--- src/rtl/hazard_scoreboard.sv ---
`default_nettype none
// ============================================================================
//  Module   : hazard_scoreboard
//  Purpose  : Bypass/hazard controller for the 5-stage pipeline. Produces the
//             X-stage operand bypass selects, the M-stage store-data bypass,
//             load-use stalls, and a scoreboard for the multi-cycle mult/div
//             unit. Also keeps a saturating stall-cycle counter.
//  Ports    : clock/resetn        - clock, async active-low reset
//             DX_* / XM_* / MW_*  - pipeline latch fields
//             md_ready            - mult/div result valid
//             perf_clr            - synchronous clear of stall_cycles
//             XAsel/XBsel/MWDsel  - bypass selects (combinational)
//             stall/bubble_XM     - freeze front end / inject nop into XM
//             md_busy/md_rd/md_done/md_timeout - scoreboard status
//             stall_cycles        - saturating stall counter
//  Revision : 1.0 - initial release
// ============================================================================
module hazard_scoreboard #(
  parameter int REG_BITS     = 5,
  parameter int SETX_REG     = 30,
  parameter int MULT_TIMEOUT = 40,
  parameter int DIV_TIMEOUT  = 40,
  parameter int CNT_W        = 16
) (
  input  logic                clock,
  input  logic                resetn,
  input  logic [REG_BITS-1:0] DX_rs,
  input  logic [REG_BITS-1:0] DX_rt,
  input  logic [REG_BITS-1:0] DX_rd,
  input  logic                DX_useA,
  input  logic                DX_useB,
  input  logic                DX_rtin,
  input  logic                DX_sw,
  input  logic                DX_setx,
  input  logic                DX_we,
  input  logic                DX_md_start,
  input  logic                DX_is_div,
  input  logic [REG_BITS-1:0] XM_rd,
  input  logic                XM_we,
  input  logic                XM_lw,
  input  logic                XM_sw,
  input  logic [REG_BITS-1:0] MW_rd,
  input  logic                MW_we,
  input  logic                md_ready,
  input  logic                perf_clr,
  output logic [1:0]          XAsel,
  output logic [1:0]          XBsel,
  output logic                MWDsel,
  output logic                stall,
  output logic                bubble_XM,
  output logic                md_busy,
  output logic [REG_BITS-1:0] md_rd,
  output logic                md_done,
  output logic                md_timeout,
  output logic [CNT_W-1:0]    stall_cycles
);

  localparam int c_tmo_max = (MULT_TIMEOUT > DIV_TIMEOUT) ? MULT_TIMEOUT : DIV_TIMEOUT;
  localparam int c_tmo_w   = $clog2(c_tmo_max + 1);
  localparam logic [c_tmo_w-1:0]  c_mult_tmo = c_tmo_w'(MULT_TIMEOUT);
  localparam logic [c_tmo_w-1:0]  c_div_tmo  = c_tmo_w'(DIV_TIMEOUT);
  localparam logic [REG_BITS-1:0] c_setx_reg = REG_BITS'(SETX_REG);
  localparam logic [REG_BITS-1:0] c_zero_reg = '0;

  typedef enum logic [0:0] {
    S_IDLE    = 1'b0,
    S_MD_BUSY = 1'b1
  } state_t;

  state_t              state_q, state_d;
  logic [REG_BITS-1:0] md_rd_q, md_rd_d;
  logic [c_tmo_w-1:0]  tmo_cnt_q, tmo_cnt_d;
  logic                md_done_q, md_done_d;
  logic                md_timeout_q, md_timeout_d;
  logic [CNT_W-1:0]    stall_cycles_q, stall_cycles_d;

  logic [REG_BITS-1:0] w_xa, w_xb;
  logic                w_xa_nz, w_xb_nz, w_rd_nz, w_xm_nz, w_md_nz;
  logic                w_load_stall, w_md_stall, w_stall;

  // Operand register numbers actually read by the DX instruction
  assign w_xa = DX_setx ? c_setx_reg : DX_rs;
  assign w_xb = DX_rtin ? DX_rd : DX_rt;

  // r0 never carries a dependence
  assign w_xa_nz = (w_xa != c_zero_reg);
  assign w_xb_nz = (w_xb != c_zero_reg);
  assign w_rd_nz = (DX_rd != c_zero_reg);
  assign w_xm_nz = (XM_rd != c_zero_reg);
  assign w_md_nz = (md_rd_q != c_zero_reg);

  // Bypass selects: the younger XM result wins over MW
  always_comb begin
    XAsel = 2'd0;
    if (DX_useA && w_xa_nz && XM_we && (w_xa == XM_rd))      XAsel = 2'd1;
    else if (DX_useA && w_xa_nz && MW_we && (w_xa == MW_rd)) XAsel = 2'd2;
    XBsel = 2'd0;
    if (DX_useB && w_xb_nz && XM_we && (w_xb == XM_rd))      XBsel = 2'd1;
    else if (DX_useB && w_xb_nz && MW_we && (w_xb == MW_rd)) XBsel = 2'd2;
  end

  assign MWDsel = XM_sw && w_xm_nz && MW_we && (XM_rd == MW_rd);

  // A store's B operand is picked up by the MWDsel path one stage later,
  // so it does not need to wait for the load.
  assign w_load_stall = XM_lw && XM_we && w_xm_nz &&
                        ((DX_useA && w_xa == XM_rd) ||
                         (DX_useB && w_xb == XM_rd && !DX_sw));

  // Hold anything that would read, or overwrite (WAW), the pending result,
  // and any second mult/div while the unit is occupied.
  assign w_md_stall = (state_q == S_MD_BUSY) &&
                      (DX_md_start ||
                       (DX_useA && w_md_nz && w_xa == md_rd_q) ||
                       (DX_useB && w_md_nz && w_xb == md_rd_q) ||
                       (DX_we   && w_rd_nz && w_md_nz && DX_rd == md_rd_q));

  assign w_stall   = w_load_stall | w_md_stall;
  assign stall     = w_stall;
  assign bubble_XM = w_stall;

  always_comb begin
    state_d        = state_q;
    md_rd_d        = md_rd_q;
    tmo_cnt_d      = tmo_cnt_q;
    md_done_d      = 1'b0;
    md_timeout_d   = md_timeout_q;
    stall_cycles_d = stall_cycles_q;

    case (state_q)
      S_IDLE: begin
        if (DX_md_start && !w_stall) begin
          state_d   = S_MD_BUSY;
          md_rd_d   = DX_rd;
          tmo_cnt_d = DX_is_div ? c_div_tmo : c_mult_tmo;
        end
      end
      S_MD_BUSY: begin
        if (md_ready) begin
          state_d   = S_IDLE;
          md_done_d = 1'b1;
        end else if (tmo_cnt_q <= c_tmo_w'(1)) begin
          // Last allowed cycle expired without a result
          state_d      = S_IDLE;
          tmo_cnt_d    = '0;
          md_timeout_d = 1'b1;
        end else begin
          tmo_cnt_d = tmo_cnt_q - c_tmo_w'(1);
        end
      end
      default: state_d = S_IDLE;
    endcase

    if (perf_clr)                         stall_cycles_d = '0;
    else if (w_stall && !(&stall_cycles_q)) stall_cycles_d = stall_cycles_q + CNT_W'(1);
  end

  always_ff @(posedge clock or negedge resetn) begin
    if (!resetn) begin
      state_q        <= S_IDLE;
      md_rd_q        <= '0;
      tmo_cnt_q      <= '0;
      md_done_q      <= 1'b0;
      md_timeout_q   <= 1'b0;
      stall_cycles_q <= '0;
    end else begin
      state_q        <= state_d;
      md_rd_q        <= md_rd_d;
      tmo_cnt_q      <= tmo_cnt_d;
      md_done_q      <= md_done_d;
      md_timeout_q   <= md_timeout_d;
      stall_cycles_q <= stall_cycles_d;
    end
  end

  assign md_busy      = (state_q == S_MD_BUSY);
  assign md_rd        = md_rd_q;
  assign md_done      = md_done_q;
  assign md_timeout   = md_timeout_q;
  assign stall_cycles = stall_cycles_q;

endmodule
`default_nettype wire

--- config.mk ---
export PLATFORM = ihp-sg13g2
export DESIGN_NAME = hazard_scoreboard
export DESIGN_NICKNAME = d
export VERILOG_FILES = /design/src/rtl/hazard_scoreboard.sv
export SDC_FILE = /design/constraint.sdc
export NUM_CORES = 1
export LEC_CHECK = 0
export BUFFER_PORTS_ARGS = -buffer_cell sg13g2_buf_2
export CAP_MARGIN = 20
export CORE_ASPECT_RATIO = 1.2
export CORE_MARGIN = 18
export CORE_UTILIZATION = 35
export CTS_CLUSTER_SIZE = 7
export DETAILED_ROUTE_END_ITERATION = 10
export SYNTH_ARGS = -nofsm -noshare
export SYNTH_HDL_FRONTEND = slang
export SYNTH_SLANG_ARGS = --single-unit
--- constraint.sdc ---
create_clock -name clock -period 1.63 [get_ports clock]
set_input_delay 0.2445 -clock clock [delete_from_list [all_inputs] [get_ports clock]]
set_output_delay 0.2445 -clock clock [all_outputs]
set_load 0.02 [all_outputs]
* Word level (Yosys, flattened, before mapping)
Index checks and enable logic that the tools add are counted.
** Storage, ports and cells
- Register bits after elaboration :: 30
- Input bits :: 41
- Output and inout port bits :: 31
- Logic and storage cells :: 86
** Operators by class
- Add/subtract/negate cells :: 2
- $lt $le $gt $ge :: 1
- Equality and inequality tests :: 10
- Mux-type cells :: 18
- Bitwise logic cells :: 3
- Reduce and logical (&&, ||, !) cells :: 46
** Operators with widths (number)
- equality test 5 bit :: 8
- 2-to-1 mux 16 bit :: 2
- logical AND 1 bit :: 29
- nonzero test 5 bit :: 5
- 2-to-1 mux 6 bit :: 3
- adder 16 x 1 -> 16 bit (second input constant) :: 1
- AND reduction 16 bit :: 1
- case mux 6 bit (2 select lines) :: 1
- 2-to-1 mux 5 bit :: 2
- 2-to-1 mux 2 bit :: 4
- <= comparator 6 x 1 -> 1 bit (second input constant) :: 1
- subtractor 6 x 1 -> 6 bit (second input constant) :: 1
- 2-to-1 mux 1 bit :: 5
- logical OR 1 bit :: 4
- != test 2 bit (second input constant) :: 2
- AND reduction 2 bit :: 2
- logical NOT 1 bit :: 3
- AND reduction 3 bit :: 1
- inverter 1 bit :: 2
- case mux 1 bit (2 select lines) :: 1
- nonzero test 2 bit :: 1
- bitwise OR 1 bit :: 1

* Logic depth before layout (Yosys ltp)
Gate-level depths: netlist of run 1.
- Depth in word-level cells :: 12
- Gate-level depth with buffers :: 10
- Gate-level depth less buffers :: 8

* Worst setup path before layout of run 1
No wires, ideal clock.
- Path type :: input to register
- From :: in DX_rtin
- To :: reg stall_cycles_q[10] (netlist: stall_cycles[10])
- Setup time :: 0.122 ns
- Arrival time :: 1.460 ns
- Data required time :: 1.508 ns
- Path slack :: 0.048 ns
- Stages :: 8
- Buffers on the path :: 0
- Cells stage by stage :: mux2_2 xor2_1 nor4_2 a221oi_1 o21ai_1 nor2_2 nor3_2 mux2_1
** Between the ends
- Cells in the longest elaborated chain, start to end :: 9
- Elaborated cells on any way between the ends :: 14
- Those cells by class :: 2 x eq/ne; 1 x mux; 1 x bitwise; 10 x reduce/logical
** Ends and longest elaborated chain
- start: declaration :: line 32 : input logic DX_rtin,
- 2-to-1 mux 5 bit * :: line 83 : assign w_xb = DX_rtin ? DX_rd : DX_rt;
- equality test 5 bit (on tied branches) :: line 108, 115
- logical AND 1 bit (on tied branches) :: line 108, 115
- logical AND 1 bit or logical OR 1 bit (tied branches) :: line 108, 114
- logical OR 1 bit (on tied branches) :: line 107, 115
- logical AND 1 bit (on tied branches) :: line 106, 112
- bitwise OR 1 bit * :: line 118 : assign w_stall = w_load_stall | w_md_stall;
- logical AND 1 bit * :: line 155 : else if (w_stall && !(&stall_cycles_q)) stall_cycles_d = stall_cycles_q + CNT_W'(1);
- nonzero test 2 bit (no line) *
- end signal: assignment :: line 172 : stall_cycles_q <= stall_cycles_d;
- end: declaration :: line 75 : logic [CNT_W-1:0] stall_cycles_q, stall_cycles_d;
Every way passes the cells marked *; elsewhere a longest branch is shown, timed or not.
A chain may end at the register's enable or synchronous reset.

* Final worst setup path of run 1
- From :: reg md_rd_q[2] (netlist: md_rd[2])
- To :: out stall
** Between the ends
- Cells in the longest elaborated chain, start to end :: 8
- Elaborated cells on any way between the ends :: 15
- Those cells by class :: 3 x eq/ne; 1 x bitwise; 11 x reduce/logical
** Ends and longest elaborated chain
- start: declaration :: line 71 : logic [REG_BITS-1:0] md_rd_q, md_rd_d;
- start signal: assignment :: line 168 : md_rd_q <= md_rd_d;
- nonzero test 5 bit :: line 90 : assign w_md_nz = (md_rd_q != c_zero_reg);
- logical AND 1 bit (2 in a row) :: line 114 : (DX_useA && w_md_nz && w_xa == md_rd_q) ||
- logical OR 1 bit :: line 113 : (DX_md_start ||
- logical OR 1 bit :: line 114
- logical OR 1 bit * :: line 115 : (DX_useB && w_md_nz && w_xb == md_rd_q) ||
- logical AND 1 bit * :: line 112 : assign w_md_stall = (state_q == S_MD_BUSY) &&
- bitwise OR 1 bit * :: line 118
- end: declaration :: line 49 : output logic stall,
Marked as above.

==> run summary, run 1 <==
leakage power: 413 nW
Yosys cell types: 31
Worst Tran Pin Value: 0.383 ns
# IOs: 72
H-tree levels: 3
Max clock buf depth: 2
share of layout cells above drive strength 1: 27.1%
part of the power in the clock network: 18.2%
sequential share of the synthesized area: 36.0%
fin crit period: 1.53 ns
Syn Area/Cell: 14.8 µm²
fin crit share: 93.9%
area delta synth->final: 26.6%
clock sink total: 30
final worst slack: 0.0993 ns
# Taps: 0
cell count after synthesis: 275
latest clock arrival within the worst-skew pair: 0.22 ns
P_int: 0.00160 W
top post-synthesis cells by area: dfrbpq_1 (36%), xnor2_1 (7.5%), o21ai_1 (6.7%)
CTS tree: built
worst hold slack: 0.229 ns
synthesized area: 4080 µm²
area of placed instances: 4950 µm²
final instance area: 5160 µm²
wire per inst: 24.1 µm
Routed Antenna Nets: 0
Nets: 432
Hold-fix buffers, CTS: 0
largest area contributor in the netlist: dfrbpq_1
Rows: 31
pwr/cell area: 411 nW/µm²
Max Cap Viol: 0
crit-path max FO: 7
fmax: 0.653 GHz
core area: 11500 µm²
Flop pwr share: 57.2%
grt ovf: 0
RSZ-0062 raised after global routing: yes
Max Slew Vio Count: 0
post-synthesis net count: 316
clock slew at reported path FFs: 0.04 ns
n_diodes: 0
max-fanout violation count: 0
Initial Utilization: 35.5%
DRT iter0 DRCs: 115
Slew HR: 84.7%
via count: 2242
Chip Height: 154 µm
port bufs: 70
final WL: 9.43 mm
HPWL after detailed placement: 7.63 mm
hold-critical path depth: 2
outcome: complete, no violations
Net Sw Frac: 24.6%
Crit. End Element: output pin
DIE WIDTH: 135 µm
cells on worst reg2reg path: 10
DP Worst Slack: -0.0817 ns
DRC viols: 0
Seq cells post-synth: 30
final setup fails: 0
initial antenna violation count: 0
Gate power share: 24.6%
Die Area: 20700 µm²
gp weighted congestion: 0.513
vias in the first global route: 2335
cts bufs inserted: 9
Setup CP Type: flip-flop to output pin
skew final: 0.00568 ns
first-pass GRT wire length: 14.8 mm
root buffer selected by CTS: buf_4
Worst Path Required: 1.39 ns
Synth top area share: 36.0%
CP Launch Type: flip-flop
total track usage: 6.41%
First-pass DRT Iterations: 4
Arr. time, crit path: 1.29 ns
Fin. Hold Viols: 0
Yosys warning count: 1
worst hold path type: input port to flip-flop
Sw Pwr: 0.000522 W
vias per std cell: 5.73
final total negative setup slack: 0 ns
worst vdd ir: 0.00260 V
largest net degree at the start of global routing: 9
[synth_stat cells]
cell      number
a21o_1         4
a21oi_1       12
a221oi_1       3
a22oi_1        3
and2_1         7
and3_1         2
and4_1         6
buf_1          6
buf_2          2
dfrbpq_1      30
inv_1          7
mux2_1        11
mux2_2         5
nand2_1       21
nand2b_1       9
nand3_1       13
nand3b_1       1
nand4_1        1
nor2_1        18
nor2_2         2
nor2b_1       14
nor3_1        11
nor3_2         3
nor4_1         8
nor4_2         1
o21ai_1       30
or2_1          7
or3_1          2
or4_1          2
xnor2_1       21
xor2_1        13
[placed cells by master (no fill, tap or decap), drive strengths merged]
master  Yosys  layout
a22oi       3       3
a221oi      3       3
nor2b      14      14
o21ai      30      30
and3        2       2
nand3b      1       1
or4         2       2
and2        7       7
or2         7       7
nand2      21      21
or3         2       2
dfrbpq     30      30
nor4        9       9
and4        6       6
nor3       14      14
nor2       20      20
xor2       13      13
nand3      13      13
mux2       16      16
buf         8     122
a21oi      12      12
nand4       1       1
a21o        4       4
inv         7       9
nand2b      9       9
xnor2      21      21
[power groups by stage]
stage               logic [W]  clock network, W  registers, W
finish               0.000521          0.000387       0.00121
global route         0.000576          0.000428       0.00123
CTS                  0.000515          0.000397       0.00121
detailed placement   0.000510                 0       0.00122
global placement     0.000498                 0       0.00121
floorplan            0.000290                 0       0.00123
[kinds of logic after synthesis]
| family | synth area share (%) |
|---|---|
| AND/OR/NAND/NOR | 29.6 |
| AO/OA/AOI/OAI | 12.5 |
| XOR/XNOR | 12.1 |
| flip-flops | 36.0 |
| multiplexers | 7.34 |
| buffers and inverters | 2.45 |
[final cells by class]
cell class / instances / area [µm²]
Clock buffer: 9 / 131
Clock inverter: 2 / 10.9
Fill cell: 745 / 6310
Inverter: 7 / 38.1
Multi-Input combinational cell: 230 / 2540
Sequential cell: 30 / 1480
Timing Repair Buffer: 113 / 965
[critical path: stages (launching register included)]
cell	delay [ns]
dfrbpq_2	0.23
xor2_1	0.12
nor3_1	0.12
and4_1	0.18
a221oi_1	0.06
o21ai_1	0.12
nand2b_2	0.13
buf_2	0.10
[final timing paths]
| kind | end | start | slack (ns) |
|---|---|---|---|
| worst max register to register | stall_cycles[11]$_DFFE_PN0P_ | md_rd[2]$_DFFE_PN0P_ | 0.13 |
| worst max-delay path | stall | md_rd[2]$_DFFE_PN0P_ | 0.1 |
| worst min-delay path | md_rd[3]$_DFFE_PN0P_ | DX_rd[3] | 0.23 |
| min in group asynchronous | tmo_cnt_q[5]$_DFFE_PN0P_ | resetn | 0.25 |
| worst min register to register | md_timeout$_DFFE_PN0P_ | md_timeout$_DFFE_PN0P_ | 0.29 |
| max in group asynchronous | stall_cycles[11]$_DFFE_PN0P_ | resetn | 1.00 |
[layer usage]
| metal | share of wire (%) | routed length [µm] | up-vias | track usage (%) |
|---|---|---|---|---|
| Metal5 | 0 | 0 | - | 0 |
| Metal4 | 1.2 | 115 | 0 | 0 |
| Metal3 | 40 | 3760 | 30 | 9.34 |
| Metal2 | 59 | 5550 | 995 | 17.2 |
| Metal1 | - | - | 1217 | - |
[repair_timing]
action | 4_1_cts | 5_1_grt
pin swaps | 1 | 5
gates resized for setup | 5 | 7
setup endpoints to repair | 2 | 17
setup buffers | 2 | 2
[state kept, by name, summed over array words and instances (netlist names)]
| signal | cells |
|---|---|
| md_busy | 1 |
| tmo_cnt_q | 6 |
| md_timeout | 1 |
| md_rd | 5 |
| md_done | 1 |
| stall_cycles | 16 |
[metrics by stage]
stage	std cells	util, %	power (W)
after detailed placement	377	43.2	0.00173
final	391	45.0	0.00212
after floorplan	275	-	0.00152
after global routing	391	45.0	0.00223
after global placement	377	43.2	0.00171
after CTS	389	44.5	0.00213
Note: power is estimated with default switching activity, not from simulation.
==> run 2, diff against run 1 <==
- PLACE_DENSITY_LB_ADDON: unset -> 0.05
==> run summary, run 2 (same netlist as run 1, synthesis figures left out) <==
outcome: complete, no violations (unchanged)
crit-path max FO: 7 (unchanged)
fin crit period: 1.56 ns (was 1.53 ns)
core area: 11500 µm² (unchanged)
clock sink total: 30 (unchanged)
non-filler cells, final: 396 (was 391)
DIE WIDTH: 135 µm (unchanged)
H-tree levels: 3 (unchanged)
Rows: 31 (unchanged)
n_diodes: 0 (unchanged)
Chip Height: 154 µm (unchanged)
Hold-fix buffers, CTS: 0 (unchanged)
final WL: 9.79 mm (was 9.43 mm)
fmax: 0.640 GHz (was 0.653 GHz)
Setup CP Type: flip-flop to output pin (unchanged)
grt ovf: 0 (unchanged)
gp weighted congestion: 0.529 (was 0.513)
Arr. time, crit path: 1.32 ns (was 1.29 ns)
pwr/cell area: 407 nW/µm² (was 411 nW/µm²)
Max Slew Vio Count: 0 (unchanged)
initial antenna violation count: 0 (unchanged)
most common cell after layout, fill and taps aside: buf_2 (unchanged)
Worst Tran Pin Value: 0.335 ns (was 0.383 ns)
DP Worst Slack: -0.0758 ns (was -0.0817 ns)
Nets: 437 (was 432)
first-pass GRT wire length: 15.6 mm (was 14.8 mm)
vias in the first global route: 2453 (was 2335)
Crit. End Element: output pin (unchanged)
via count: 2259 (was 2242)
Routed Antenna Nets: 0 (unchanged)
largest net degree at the start of global routing: 9 (unchanged)
latest clock arrival within the worst-skew pair: 0.22 ns (about the same)
skew final: 0.00483 ns (was 0.00568 ns)
DRC viols: 0 (unchanged)
First-pass DRT Iterations: 4 (unchanged)
CTS tree: built (unchanged)
# Taps: 0 (unchanged)
# IOs: 72 (unchanged)
Max clock buf depth: 2 (unchanged)
CP Launch Type: flip-flop (unchanged)
area delta synth->final: 29.1% (was 26.6%)
port bufs: 70 (unchanged)
root buffer selected by CTS: buf_4 (unchanged)
most frequent cells in the layout: buf_2 (72), buf_1 (40), o21ai_1 (30), dfrbpq_1 (24) (was buf_2 (76), buf_1 (36), o21ai_1 (30), dfrbpq_1 (25))
worst vdd ir: 0.00318 V (was 0.00260 V)
Initial Utilization: 35.5% (unchanged)
Slew HR: 86.6% (was 84.7%)
cts bufs inserted: 9 (unchanged)
max reg flops: 16 (unchanged)
max-fanout violation count: 0 (unchanged)
area of placed instances: 5010 µm² (was 4950 µm²)
worst hold path type: input port to flip-flop (unchanged)
vias per std cell: 5.70 (was 5.73)
fin crit share: 95.8% (was 93.9%)
share of layout cells above drive strength 1: 27.0% (was 27.1%)
wire per inst: 24.7 µm (was 24.1 µm)
Fin. Hold Viols: 0 (unchanged)
Max Cap Viol: 0 (unchanged)
total power: 0.00214 W (was 0.00212 W)
final instance area: 5260 µm² (was 5160 µm²)
placed insts: 381 (was 377)
Worst Path Required: 1.39 ns (about the same)
leakage power: 403 nW (was 413 nW)
total track usage: 6.77% (was 6.41%)
worst hold slack: 0.201 ns (was 0.229 ns)
clock slew at reported path FFs: 0.04 ns (about the same)
final setup fails: 0 (unchanged)
HPWL after detailed placement: 7.90 mm (was 7.63 mm)
DRT iter0 DRCs: 93 (was 115)
RSZ-0062 raised after global routing: yes (unchanged)
final worst slack: 0.0685 ns (was 0.0993 ns)
Die Area: 20700 µm² (unchanged)
==> run 2: area by class of cell <==
cell class	instances	area, µm²
Fill cell	756	6210
Multi-Input combinational cell	230	2530
Sequential cell	30	1480
Timing Repair Buffer	118	1070
Clock buffer	9	131
Inverter	7	38.1
Clock inverter	2	10.9
==> run 2: path summary, 6_finish.rpt <==
check                                        from                           end  slack, ns  cells after the start
min reg2reg                md_timeout$_DFFE_PN0P_        md_timeout$_DFFE_PN0P_       0.28                      1
min                                      perf_clr  stall_cycles[15]$_DFFE_PN0P_       0.20                      2
max in group asynchronous                  resetn  stall_cycles[13]$_DFFE_PN0P_       1.00                      3
max reg2reg                  md_rd[4]$_DFFE_PN0P_  stall_cycles[15]$_DFFE_PN0P_       0.10                     11
max                          md_rd[4]$_DFFE_PN0P_                     bubble_XM       0.07                      8
min in group asynchronous                  resetn        md_timeout$_DFFE_PN0P_       0.27                      1
==> run 2: report_power, final <==
group	switching (W)	total (W)	internal [W]
Sequential	0.0000763	0.00121	0.00113
Combinational	0.000270	0.000545	0.000276
Clock	0.000181	0.000386	0.000205
==> run 2: worst max-delay path: stages (launching register included) <==
cell and delay, ns:
dfrbpq_2 0.22, buf_8 0.09, or2_1 0.10, o21ai_1 0.11, and4_1 0.18, a221oi_1 0.06, o21ai_1 0.11, nand2b_2 0.14
buf_8 0.09
==> run 2: stage by stage <==
| step | setup TNS (ns) | utilization, % |
|---|---|---|
| 2_1_floorplan | 0 | - |
| 3_3_place_gp | -0.912 | 43.6 |
| 3_5_place_dp | -1.36 | 43.6 |
| 4_1_cts | 0 | 45.0 |
| 5_1_grt | -0.207 | 45.9 |
| 6_report | 0 | 45.9 |
==> run 2: timing repair <==
item	in CTS	in global routing
setup buffers	1	3
pin swaps	1	6
endpoints found under the setup margin	2	17
resized for setup	1	12
gates cloned	0	0
hold endpoints to repair	0	0
==> run 2: per-layer routing <==
layer | wire [µm] | vias to the layer above | global-route usage, %
Metal1 | - | 1241 | -
Metal2 | 5560 | 998 | 17.7
Metal3 | 4120 | 20 | 10.2
Metal4 | 104 | 0 | 0
Metal5 | 0 | - | 0
==> run 3, diff against run 2 <==
- CORE_UTILIZATION: 35 -> 49
==> run summary, run 3 (same netlist as run 1, synthesis figures left out) <==
outcome: complete, no violations (unchanged)
total track usage: 8.11% (was 6.77%)
DRC viols: 0 (unchanged)
CP Launch Type: input port (was flip-flop)
skew final: 0.00549 ns (was 0.00483 ns)
grt ovf: 0 (unchanged)
n_diodes: 0 (unchanged)
latest clock arrival within the worst-skew pair: 0.22 ns (about the same)
worst hold path type: input port to flip-flop (unchanged)
max reg flops: 16 (unchanged)
clock slew at reported path FFs: 0.03 ns (was 0.04 ns)
most common cell after layout, fill and taps aside: buf_2 (unchanged)
crit-path max FO: 5 (was 7)
Crit. End Element: output pin (unchanged)
worst vdd ir: 0.00208 V (was 0.00318 V)
# Taps: 0 (unchanged)
Chip Height: 136 µm (was 154 µm)
CTS tree: built (unchanged)
area of the multi-input gates: 2530 µm² (about the same)
critical-path cell list: buf_2, mux2_2, xnor2_1, nand4_1, or2_1, buf_1, a21o_2, nand2b_2, buf_2 (was buf_8, or2_1, o21ai_1, and4_1, a221oi_1, o21ai_1, nand2b_2, buf_8)
Routed Antenna Nets: 0 (unchanged)
Setup CP Type: input port to output pin (was flip-flop to output pin)
CP max-delay cell: mux2_2 (was dfrbpq_2)
cts bufs inserted: 9 (unchanged)
Slew HR: 87.0% (was 86.6%)
via count: 2257 (was 2259)
initial antenna violation count: 0 (unchanged)
worst hold slack: 0.182 ns (was 0.201 ns)
DRT iter0 DRCs: 120 (was 93)
share of layout cells above drive strength 1: 26.3% (was 27.0%)
fin crit period: 1.54 ns (was 1.56 ns)
largest net degree at the start of global routing: 9 (unchanged)
leakage power: 210 nW (was 403 nW)
Arr. time, crit path: 1.29 ns (was 1.32 ns)
final WL: 9.32 mm (was 9.79 mm)
HPWL after detailed placement: 7.34 mm (was 7.90 mm)
vias per std cell: 5.76 (was 5.70)
Hold-fix buffers, CTS: 0 (unchanged)
final setup fails: 0 (unchanged)
Worst Tran Pin Value: 0.326 ns (was 0.335 ns)
CP dominant cell by count: buf_2
max-fanout violation count: 0 (unchanged)
port bufs: 70 (unchanged)
fin crit share: 94.4% (was 95.8%)
delay-heaviest family, CP: simple AND/OR/NAND/NOR gates (unchanged)
total power: 0.00213 W (was 0.00214 W)
wire per inst: 23.8 µm (was 24.7 µm)
Storage cell area: 1480 µm² (about the same)
crit path buf inv count: 3 (was 2)
Max Cap Viol: 0 (unchanged)
Die Area: 16200 µm² (was 20700 µm²)
DIE WIDTH: 119 µm (was 135 µm)
gp weighted congestion: 0.560 (was 0.529)
First-pass DRT Iterations: 4 (unchanged)
H-tree levels: 3 (unchanged)
placed insts: 374 (was 381)
Nets: 433 (was 437)
Fin. Hold Viols: 0 (unchanged)
root buffer selected by CTS: buf_4 (unchanged)
clock sink total: 30 (unchanged)
Max stage delay on crit path: 0.22 ns (about the same)
non-filler cells, final: 392 (was 396)
first-pass GRT wire length: 14.5 mm (was 15.6 mm)
Max Slew Vio Count: 0 (unchanged)
# IOs: 72 (unchanged)
core area: 8110 µm² (was 11500 µm²)
pwr/cell area: 411 nW/µm² (was 407 nW/µm²)
area delta synth->final: 27.0% (was 29.1%)
fmax: 0.650 GHz (was 0.640 GHz)
vias in the first global route: 2310 (was 2453)
Max clock buf depth: 2 (unchanged)
Initial Utilization: 50.2% (was 35.5%)
Rows: 26 (was 31)
Worst Path Required: 1.39 ns (about the same)
fillers: 449 (was 756)
most frequent cells in the layout: buf_2 (73), buf_1 (39), o21ai_1 (30), dfrbpq_1 (25) (was buf_2 (72), buf_1 (40), o21ai_1 (30), dfrbpq_1 (24))
[run 3: what timing repair did]
item,4_1_cts,5_1_grt
setup endpoints to repair,2,9
resized for setup,0,8
pin swaps,0,3
setup buffers,1,6
[run 3: cell type report]
type	instances	area share, %
clock inverters	2	0.210
repair buffers	114	19.2
flip-flops and latches	30	28.6
clock buffers	9	2.52
inverters	7	0.736
multi-input cells	230	48.8
[run 3: worst register-to-register path, stage delays in order (launching register included)]
cell and delay, ns:
dfrbpq_1 0.22, nand3_1 0.15, nor4_2 0.23, nand3_1 0.15
nand2b_1 0.07, o21ai_1 0.09, buf_2 0.13, o21ai_1 0.12
buf_1 0.10, nand2_1 0.05, a21oi_1 0.07
[run 3: worst paths after layout]
kind                                              start                          end  slack (ns)  cells past startpoint
setup / recovery                                DX_rtin                    bubble_XM        0.09                      9
hold / removal                                 perf_clr  stall_cycles[3]$_DFFE_PN0P_        0.18                      2
setup reg to reg           stall_cycles[10]$_DFFE_PN0P_  stall_cycles[1]$_DFFE_PN0P_        0.14                     10
hold reg to reg                  md_timeout$_DFFE_PN0P_       md_timeout$_DFFE_PN0P_        0.29                      1
max in group asynchronous                        resetn  stall_cycles[4]$_DFFE_PN0P_        1.06                      2
min in group asynchronous                        resetn       md_timeout$_DFFE_PN0P_        0.27                      1
[run 3: metal layers]
metal / up-vias / track usage (%) / wire length (µm)
Metal1: 1228 / - / -
Metal4: 0 / 0 / 181
Metal2: 1004 / 22.2 / 5270
Metal3: 25 / 11.6 / 3870
Metal5: - / 0 / 0
[run 3: report_power, final]
| group | switching, W | internal (W) |
|---|---|---|
| Sequential | 0.0000767 | 0.00114 |
| Combinational | 0.000272 | 0.000264 |
| Clock | 0.000175 | 0.000205 |
| Total | 0.000524 | 0.00160 |
[run 3: per-stage QoR]
stage                     TNS (ns)  util [%]  cell area (µm²)  setup WS, ns
after detailed placement    -0.759      61.1             4960       -0.0704
final                            0      63.8             5180        0.0918
after CTS                        0      62.9             5110        0.0280
after floorplan                  0         -             4080        0.0483
after global routing       -0.0509      63.8             5180       -0.0196
after global placement      -0.374      61.1             4960       -0.0412
